$ cat src/rtl/ysyx_22040931_ifu_bpu.sv
// ---------------------------------------------------------------------------
// ysyx_22040931_ifu_bpu
//
// Instruction-fetch stage with a 16-entry direct-mapped branch target buffer
// and a 2-bit saturating direction counter per entry. Holds the PC, drives
// the instruction-memory address and owns the IF/ID pipeline register.
// Decode feeds back its resolution of each control transfer. This block uses
// that feedback to redirect and flush on a misprediction, to train the BTB,
// and to keep prediction statistics.
//
// Ports
//   clock, reset      system clock, asynchronous active-high reset
//   inst_addr         current fetch PC (combinational from the PC register)
//   inst_data         instruction at inst_addr, valid in the same cycle
//   stall             load-use stall from decode (freezes PC, IF/ID and BTB)
//   id_pc             PC of the instruction in decode
//   id_jumptype       00 none, 01 branch, 10 jal, 11 taken jalr
//   id_taken          resolved taken
//   id_target         resolved target
//   id_error_pre      decode found a misprediction
//   pc_o, instr_o     IF/ID pc and instruction
//   valid_o           IF/ID holds a real instruction
//   pre_jump          IF/ID predicted taken
//   pre_branch        IF/ID predicted target (0 when not predicted taken)
//   br_total          resolved control transfers
//   br_correct        correctly predicted control transfers
// ---------------------------------------------------------------------------
module ysyx_22040931_ifu_bpu #(
   parameter int              PC_W     = 64,
   parameter int              INST_W   = 32,
   parameter int              BTB_IDX  = 4,
   parameter logic [PC_W-1:0] RESET_PC = 64'h8000_0000
) (
   input  logic              clock,
   input  logic              reset,
   output logic [PC_W-1:0]   inst_addr,
   input  logic [INST_W-1:0] inst_data,
   input  logic              stall,
   input  logic [PC_W-1:0]   id_pc,
   input  logic [1:0]        id_jumptype,
   input  logic              id_taken,
   input  logic [PC_W-1:0]   id_target,
   input  logic              id_error_pre,
   output logic [PC_W-1:0]   pc_o,
   output logic [INST_W-1:0] instr_o,
   output logic              valid_o,
   output logic              pre_jump,
   output logic [PC_W-1:0]   pre_branch,
   output logic [31:0]       br_total,
   output logic [31:0]       br_correct
);

   localparam int                N_ENT   = 1 << BTB_IDX;
   localparam int                TAG_W   = PC_W - BTB_IDX - 2;
   localparam logic [1:0]        JT_NONE = 2'b00;
   localparam logic [1:0]        JT_BR   = 2'b01;
   localparam logic [1:0]        JT_JAL  = 2'b10;
   localparam logic [1:0]        JT_JALR = 2'b11;
   localparam logic [INST_W-1:0] NOP     = INST_W'(32'h0000_0013);

   // PC and IF/ID register
   logic [PC_W-1:0]   pc_q, pc_d;
   logic [PC_W-1:0]   ifid_pc_q, ifid_pc_d;
   logic [INST_W-1:0] ifid_instr_q, ifid_instr_d;
   logic              ifid_valid_q, ifid_valid_d;
   logic              ifid_pj_q, ifid_pj_d;
   logic [PC_W-1:0]   ifid_pb_q, ifid_pb_d;
   logic [31:0]       total_q, total_d;
   logic [31:0]       correct_q, correct_d;

   // BTB storage
   logic [N_ENT-1:0]  btb_valid_q;
   logic [TAG_W-1:0]  btb_tag_q  [N_ENT];
   logic [1:0]        btb_type_q [N_ENT];
   logic [PC_W-1:0]   btb_tgt_q  [N_ENT];
   logic [1:0]        btb_ctr_q  [N_ENT];

   // ---------------- lookup (combinational on the fetch PC) ----------------
   logic [BTB_IDX-1:0] lk_idx;
   logic [TAG_W-1:0]   lk_tag;
   logic               lk_hit;
   logic               pred_taken;
   logic [PC_W-1:0]    pred_target;

   assign lk_idx      = pc_q[BTB_IDX+1:2];
   assign lk_tag      = pc_q[PC_W-1:BTB_IDX+2];
   assign lk_hit      = btb_valid_q[lk_idx] && (btb_tag_q[lk_idx] == lk_tag);
   // Only conditional branches consult the counter; jumps always predict taken.
   assign pred_taken  = lk_hit && ((btb_type_q[lk_idx] != JT_BR) || btb_ctr_q[lk_idx][1]);
   assign pred_target = btb_tgt_q[lk_idx];

   // ---------------- training from decode feedback ----------------
   logic [BTB_IDX-1:0] up_idx;
   logic [TAG_W-1:0]   up_tag;
   logic               up_en;
   logic               up_hit;
   logic [1:0]         up_ctr_cur;
   logic               wr_en;
   logic [1:0]         wr_ctr;
   logic [PC_W-1:0]    wr_tgt;

   assign up_idx     = id_pc[BTB_IDX+1:2];
   assign up_tag     = id_pc[PC_W-1:BTB_IDX+2];
   // A bubble in IF/ID or stale operands during a load stall must not train.
   assign up_en      = !stall && ifid_valid_q && (id_jumptype != JT_NONE);
   assign up_hit     = btb_valid_q[up_idx] && (btb_tag_q[up_idx] == up_tag);
   assign up_ctr_cur = btb_ctr_q[up_idx];

   // NOTE: every variable driven in an always_comb gets a default on entry so
   // no path leaves it unassigned, which would otherwise infer a latch.
   always_comb begin
      wr_en  = 1'b0;
      wr_ctr = 2'b00;
      wr_tgt = id_target;
      if (up_en) begin
         case (id_jumptype)
            JT_BR: begin
               if (up_hit) begin
                  wr_en = 1'b1;
                  if (id_taken) begin
                     wr_ctr = (up_ctr_cur == 2'b11) ? 2'b11 : up_ctr_cur + 2'd1;
                  end else begin
                     wr_ctr = (up_ctr_cur == 2'b00) ? 2'b00 : up_ctr_cur - 2'd1;
                     // Not-taken outcome carries no useful target.
                     wr_tgt = btb_tgt_q[up_idx];
                  end
               end else if (id_taken) begin
                  // Allocate weakly taken; a not-taken miss is never allocated.
                  wr_en  = 1'b1;
                  wr_ctr = 2'b10;
               end
            end
            JT_JAL, JT_JALR: begin
               wr_en  = 1'b1;
               wr_ctr = 2'b11;
            end
            default: ;
         endcase
      end
   end

   // ---------------- next-state for PC, IF/ID and statistics ----------------
   always_comb begin
      pc_d         = pc_q;
      ifid_pc_d    = ifid_pc_q;
      ifid_instr_d = ifid_instr_q;
      ifid_valid_d = ifid_valid_q;
      ifid_pj_d    = ifid_pj_q;
      ifid_pb_d    = ifid_pb_q;
      total_d      = total_q;
      correct_d    = correct_q;

      if (!stall) begin
         if (id_error_pre) begin
            pc_d         = id_taken ? id_target : id_pc + PC_W'(4);
            ifid_pc_d    = '0;
            ifid_instr_d = NOP;
            ifid_valid_d = 1'b0;
            ifid_pj_d    = 1'b0;
            ifid_pb_d    = '0;
         end else begin
            pc_d         = pred_taken ? pred_target : pc_q + PC_W'(4);
            ifid_pc_d    = pc_q;
            ifid_instr_d = inst_data;
            ifid_valid_d = 1'b1;
            ifid_pj_d    = pred_taken;
            ifid_pb_d    = pred_taken ? pred_target : '0;
         end
      end

      if (up_en) begin
         total_d = total_q + 32'd1;
         if (!id_error_pre) begin
            correct_d = correct_q + 32'd1;
         end
      end
   end

   // NOTE: sequential state is updated with non-blocking assignments only, so
   // every flop samples the pre-edge values regardless of block ordering.
   always_ff @(posedge clock or posedge reset) begin
      if (reset) begin
         pc_q         <= RESET_PC;
         ifid_pc_q    <= '0;
         ifid_instr_q <= NOP;
         ifid_valid_q <= 1'b0;
         ifid_pj_q    <= 1'b0;
         ifid_pb_q    <= '0;
         total_q      <= '0;
         correct_q    <= '0;
         btb_valid_q  <= '0;
      end else begin
         pc_q         <= pc_d;
         ifid_pc_q    <= ifid_pc_d;
         ifid_instr_q <= ifid_instr_d;
         ifid_valid_q <= ifid_valid_d;
         ifid_pj_q    <= ifid_pj_d;
         ifid_pb_q    <= ifid_pb_d;
         total_q      <= total_d;
         correct_q    <= correct_d;
         if (wr_en) begin
            btb_valid_q[up_idx] <= 1'b1;
         end
      end
   end

   // NOTE: the BTB payload has no reset; the cleared valid bits guarantee that
   // stale tag/target/counter contents are never used, and leaving the arrays
   // unreset lets them map onto plain storage.
   always_ff @(posedge clock) begin
      if (wr_en) begin
         btb_tag_q[up_idx]  <= up_tag;
         btb_type_q[up_idx] <= id_jumptype;
         btb_tgt_q[up_idx]  <= wr_tgt;
         btb_ctr_q[up_idx]  <= wr_ctr;
      end
   end

   // ---------------- outputs ----------------
   assign inst_addr  = pc_q;
   assign pc_o       = ifid_pc_q;
   assign instr_o    = ifid_instr_q;
   assign valid_o    = ifid_valid_q;
   assign pre_jump   = ifid_pj_q;
   assign pre_branch = ifid_pb_q;
   assign br_total   = total_q;
   assign br_correct = correct_q;

endmodule
$ cat config.mk
export PLATFORM = asap7
export DESIGN_NAME = ysyx_22040931_ifu_bpu
export DESIGN_NICKNAME = d
export VERILOG_FILES = /design/src/rtl/ysyx_22040931_ifu_bpu.sv
export SDC_FILE = /design/constraint.sdc
export NUM_CORES = 2
export LEC_CHECK = 0
export ABC_AREA = 1
export BUFFER_PORTS_ARGS = -buffer_cell BUFx2_ASAP7_75t_R
export CAP_MARGIN = 20
export CELL_PAD_IN_SITES_DETAIL_PLACEMENT = 1
export CELL_PAD_IN_SITES_GLOBAL_PLACEMENT = 1
export CORE_MARGIN = 2.5
export CORE_UTILIZATION = 51
export CORNER = TC
export CTS_CLUSTER_SIZE = 25
export DETAILED_ROUTE_END_ITERATION = 10
export HOLD_SLACK_MARGIN = 2.0
export PLACE_DENSITY_LB_ADDON = 0.2
export SYNTH_ARGS = -nofsm -noshare
export SYNTH_HDL_FRONTEND = slang
export SYNTH_SLANG_ARGS = --single-unit
$ cat constraint.sdc
# times in ps, capacitances in fF
create_clock -name clock -period 2440 [get_ports clock]
set_clock_uncertainty 20 [all_clocks]
set_input_delay 244 -clock clock [delete_from_list [all_inputs] [get_ports clock]]
set_output_delay 244 -clock clock [all_outputs]
set_load 2 [all_outputs]
# Word level (Yosys, flattened, before mapping)
# Memory sizes are Yosys's and may differ from the RTL's.
# Index checks and enable logic that the tools add are counted.
# op_classes
add_sub_neg	6
magnitude_cmp	3
n_eq_ne	8
n_mux	32
bitwise_logic	2
n_reduce_logical	13
# ops
op	n
64-bit two-way mux	10
64-bit by 3-bit adder with 64-bit output (second input constant)	2
58-bit == test	2
32-bit by 1-bit adder with 32-bit output (second input constant)	2
32-bit two-way mux	1
16-bit OR	1
2-bit two-way mux	6
4-bit by 5-bit less-than comparator with 1-bit output (second input constant)	2
1-bit two-way mux	10
1-bit binary-select mux with 4-bit select	2
2-bit == test (second input constant)	3
1-bit logical AND	6
1-bit demux with 4-bit select	1
4-bit by 1-bit >= comparator with 1-bit output (second input constant)	1
4-bit inequality test (second input constant)	1
2-bit one-hot mux with 2 select lines	1
2-bit AND reduction	2
2-bit by 1-bit adder with 2-bit output (second input constant)	1
2-bit by 1-bit == test with 1-bit output (second input constant)	1
2-bit zero test	1
2-bit by 1-bit inequality test with 1-bit output (second input constant)	1
1-bit one-hot mux with 2 select lines	1
2-bit nonzero test	1
2-bit OR reduction	1
other kinds (4)	4
# totals
register_bits	306
mem_bits_rw	2016
input_bits	167
output_inout_bits	290
wordCells	77
mem_count	4
# memory_table
name	depth	word_bits	read_ports	rd_ports_with_merged_regs	wr	line	rtl
btb_tgt_q	16	64	1	0	1	75	logic [PC_W-1:0] btb_tgt_q [N_ENT];
btb_tag_q	16	58	2	0	1	73	logic [TAG_W-1:0] btb_tag_q [N_ENT];
btb_ctr_q	16	2	2	0	1	76	logic [1:0] btb_ctr_q [N_ENT];
btb_type_q	16	2	1	0	1	74	logic [1:0] btb_type_q [N_ENT];

# Depth between registers and ports, before layout
# logic_depth
depth_word	9
mapped_depth	25

# Worst setup path after synthesis
# No wires, ideal clock.
# synth_timing
path_kind	input to register
startpoint	input id_pc[4]
endpoint	memory btb_tgt_q[9][45]
setup_ps	20.6
arrival_time_ps	720.5
setup_slack_ps	1678.9
path_stages	23
n_path_buf	7
path_cell_list	BUFx3 NAND2x2 BUFx4f BUFx3 AOI21x1 OAI21x1 NOR2x1 NOR2x1 NAND3x1 NAND2x1 NAND2x1 NOR2x1 NAND2x1 NOR2x1 NAND2x1 OAI21x1 BUFx3 BUFx6f NAND3x1 BUFx3 BUFx2 OAI21x1 NAND2x1
# synth_via
elab_chain_len	9
elab_cells_between_ends	15
# synth_lines
element	line	rtl
start: declaration	39	input logic [PC_W-1:0] id_pc,
memory 16 x 58 bit or 1-bit binary-select mux with 4-bit select (tied branches)	n/a	
58-bit == test or 1-bit two-way mux (tied branches)	106	assign up_hit = btb_valid_q[up_idx] && (btb_tag_q[up_idx] == up_tag);
1-bit logical AND	106	
1-bit two-way mux	118	if (up_hit) begin
1-bit one-hot mux with 2 select lines	116	case (id_jumptype)
1-bit two-way mux	115	if (up_en) begin
1-bit two-way mux	211	if (wr_en) begin
1-bit two-way mux (implied by the code)	214	btb_tgt_q[up_idx] <= wr_tgt;
2-bit AND reduction (no source line)	n/a	
end: declaration	75	
# Several ways; a longest one is shown, not always the timed one. The select of a mux whose other input is x is not followed.

# Final worst setup path
# layout_timing
startpoint	input id_pc[3]
endpoint	memory btb_tgt_q[12][53]
# The elaborated chain is that of the path after synthesis.

==> impl_metrics.tcl <==
set metrics [dict create \
    p_int_mw 2.550 \
    grt_pass1_wl_mm 106.7 \
    root_buffer "BUFx16f" \
    ys.flop_type "DFFHQNx1" \
    violations "max-slew violations" \
    pwr-share-seq_pct 39.7 \
    avgViaCountPerCell 9.136 \
    critPathKind "input pin to flop" \
    wl_per_cell_microns 4.160 \
    power.density_nw_per_um2 1706 \
    ctsHoldBuffers 0 \
    synth_warnings 1 \
    worst-slew-pin-transition_ps 357.8 \
    routed_wl_mm 78.92 \
    critPathCaptureType "flop" \
    die_x_microns 71.80 \
    mostFrequentLayoutCell "NAND2x1" \
    diodes 0 \
    num_rows 246 \
    min_period_over_period_pct 59.08 \
    async_reset_ff_share_pct 13.18 \
    netlist-cell-type-count 43 \
    start_kind "input pin" \
    status "finished, violations left" \
    rr_endpoint "inst_addr[10]$_DFFE_PP0N_" \
    drive_gt1_share_pct 11.02 \
    endpoint "btb_tgt_q[12][53]$_DFFE_PP_" \
    rsz0062_at_grt "false" \
    cts.repair.resized 0 \
    min_path_cells 1 \
    drc 0 \
    switching_share_pct 36.00 \
    fillCellCount 30620 \
    final_cell_area_sq_um 2338 \
    start_util_pct 51.33 \
    worstPathCellList "BUFx6f, INVx6, NAND2x2, BUFx10, BUFx24, NOR2x1, NOR2x1, NAND2x1, OAI21x1, OAI21x1, NAND2x1, NOR2x1, NAND2x1, NOR2x1, NAND2x1, NOR2x1, NAND2x1, NOR2x1, NAND2x2, BUFx10, BUFx3, NAND3x1, NAND2x1" \
    r2r_start "inst_addr[3]$_DFFE_PP0N_" \
    clk_path_buf_depth 4 \
    core-area_sq_um 4433 \
    multi_input_comb_area_sq_um 1344 \
    setup_viol 0 \
    p_clk_share_pct 28.9 \
    grt_pass1_vias 147600 \
    io_buffers 456 \
    cap_violations 0 \
    hpwl_mm 51.67 \
    min_path_type "flop to flop" \
    p_sw_mw 1.435 \
    synthCells 18460 \
    crit_slowest_cell "NAND2x2" \
    clk_pin_slew_ps 16 \
    regArea_sq_um 703.9 \
    clock_sinks 2322 \
    yosys-top-cells-area "DFFHQNx1 (26%), OAI21x1 (15%), NAND2x1 (12%)" \
    mostFrequentLayoutCells "NAND2x1 (3222), OAI21x1 (2914), INVx1 (2296)" \
    critPathBufInv 6 \
    synth.avg_cell_area_sq_um 0.1233 \
    yosysSeqAreaShare_pct 30.93 \
    worst_skew_pair.late_latency_ps 134 \
    ir_drop_uv 820.8 \
    area_delta_synth_final_pct 2.735 \
    regToRegSetupSlack_ps 1275 \
    r2r_cells 19 \
    p_leak_nw 1863 \
    post-route-min-period_ps 1441 \
    comb_power_share_pct 31.4 \
    ctsHtreeMaxLevel 4 \
    max_freq_mhz 693.8 \
    drt_iter0_drc 2614 \
    postCtsSetupBuffers 0 \
    ys_seq_elements 2322 \
    synth_top_cell_area_share_pct 25.83 \
    crit_path_start "id_pc[3]" \
    fp.dieArea_sq_um 5155 \
    cp_max_fo 111 \
    worst-path-stages 23 \
    cp.required_ps 2530 \
    cp_slowest_stage_delay_ps 129 \
    fin_setup_tns_ps 0 \
    gp_routability_congestion 0.6419 \
    max_slew_margin_pct -11.80 \
    postRouteAntennaNets 0 \
    cts_tree "built" \
    dpl_cell_area_sq_um 2254 \
    fin_nets 18280 \
    via_count 173300 \
    critPathTopFamily "simple AND/OR/NAND/NOR gates" \
    yosys.area.top_type "DFFHQNx1" \
    track_usage_pct 17.69 \
    grt_max_degree 112 \
    first_pass_iters 5 \
    gr-total-overflow 0 \
    ioPinCount 457 \
    hold_violations 0 \
    crit_arrival_ps 1531 \
    die_height_microns 71.80 \
    slew_viol_final 79 \
    syn_area_sq_um 2276 \
    cts_buffers 145 \
]
==> power groups by stage <==
stage | Sequential, mW | Clock (mW) | Combinational, mW
global route | 1.59 | 1.18 | 1.30
detailed placement | 1.62 | 0 | 1.23
global placement | 1.61 | 0 | 1.22
CTS | 1.58 | 1.15 | 1.24
floorplan | 1.59 | 0 | 1.03
finish | 1.58 | 1.15 | 1.25
==> final cells by class <==
type / instances / area share [%]
Inverter: 2308 / 4.341
Tap cell: 740 / 0.9230
Multi-Input combinational cell: 12230 / 57.47
Sequential cell: 2322 / 30.11
Clock buffer: 229 / 3.246
Clock inverter: 33 / 0.1690
Timing Repair Buffer: 804 / 3.166
Tie cell: 306 / 0.5725
==> per-stage QoR <==
step | hold slack, ps | cells | util [%] | setup slack (ps) | power, mW
2_1_floorplan | 29.25 | 18770 | - | 1010 | 2.615
3_3_place_gp | 31.10 | 18700 | 50.85 | 1024 | 2.836
3_5_place_dp | 31.83 | 18700 | 50.85 | 1027 | 2.850
4_1_cts | 31.96 | 18960 | 52.65 | 1185 | 3.968
5_1_grt | 32.80 | 18970 | 52.73 | 1047 | 4.071
6_report | 31.91 | 18970 | 52.73 | 998.6 | 3.987
==> registers in the layout, summed over array words and instances, names as in the netlist <==
| signal | count |
|---|---|
| btb_ctr_q | 32 |
| inst_addr | 64 |
| btb_valid_q | 16 |
| br_correct | 32 |
| btb_tgt_q | 1024 |
| instr_o | 32 |
| pre_branch | 64 |
| btb_tag_q | 928 |
| btb_type_q | 32 |
| pre_jump | 1 |
| pc_o | 64 |
| valid_o | 1 |
| br_total | 32 |
==> layer usage <==
metal | up-vias | track usage, % | wire length [microns]
M1 | 58550 | - | -
M2 | 100700 | 38.46 | 25710
M3 | 12470 | 36.76 | 38340
M4 | 1554 | 4.318 | 9932
M5 | 41 | 6.327 | 4783
M6 | 21 | 0.07300 | 55
M7 | - | 0.1568 | 95
==> Yosys cell counts (72+ instances only) <==
master and number:
OA211x2 118, NAND2x1 3222, AOI22x1 296, NAND3x1 1307, NOR2x1 1610, OAI21x1 2914, INVx1 2303, AND2x2 135
BUFx3 279, BUFx2 1201, NOR3x1 153, DFFHQNx1 2016, AOI21x1 766, DFFASRHQNx1 306, AO21x1 393, OAI22x1 72
XOR2x2 168, AO22x1 188, AND3x1 115, OR3x1 114, OA21x2 453
==> kinds of logic after synthesis <==
family / count (synthesis) / share of synthesized area, %
xor gates and xnor gates: 169 / 1.191
adders and majority gates: 1 / 0.005767
buffers and inverters: 3912 / 10.02
other: 1 / 0.001922
AOI/OAI and AO/OA: 5280 / 26.95
and+or+nand+nor: 6777 / 30.89
DFF: 2322 / 30.93
==> worst min path at each step <==
| stage | startpoint | to | slack, ps |
|---|---|---|---|
| CTS | btb_type_q[10][1]$_DFFE_PP_ | btb_type_q[10][1]$_DFFE_PP_ | 32 |
| finish | btb_type_q[10][1]$_DFFE_PP_ | btb_type_q[10][1]$_DFFE_PP_ | 32 |
| global placement | btb_type_q[10][1]$_DFFE_PP_ | btb_type_q[10][1]$_DFFE_PP_ | 31 |
| global route | btb_tag_q[14][29]$_DFFE_PP_ | btb_tag_q[14][29]$_DFFE_PP_ | 33 |
| floorplan | btb_type_q[10][1]$_DFFE_PP_ | btb_type_q[10][1]$_DFFE_PP_ | 29 |
| detailed placement | btb_type_q[10][1]$_DFFE_PP_ | btb_type_q[10][1]$_DFFE_PP_ | 32 |
Power figures use the tool's default switching activity.
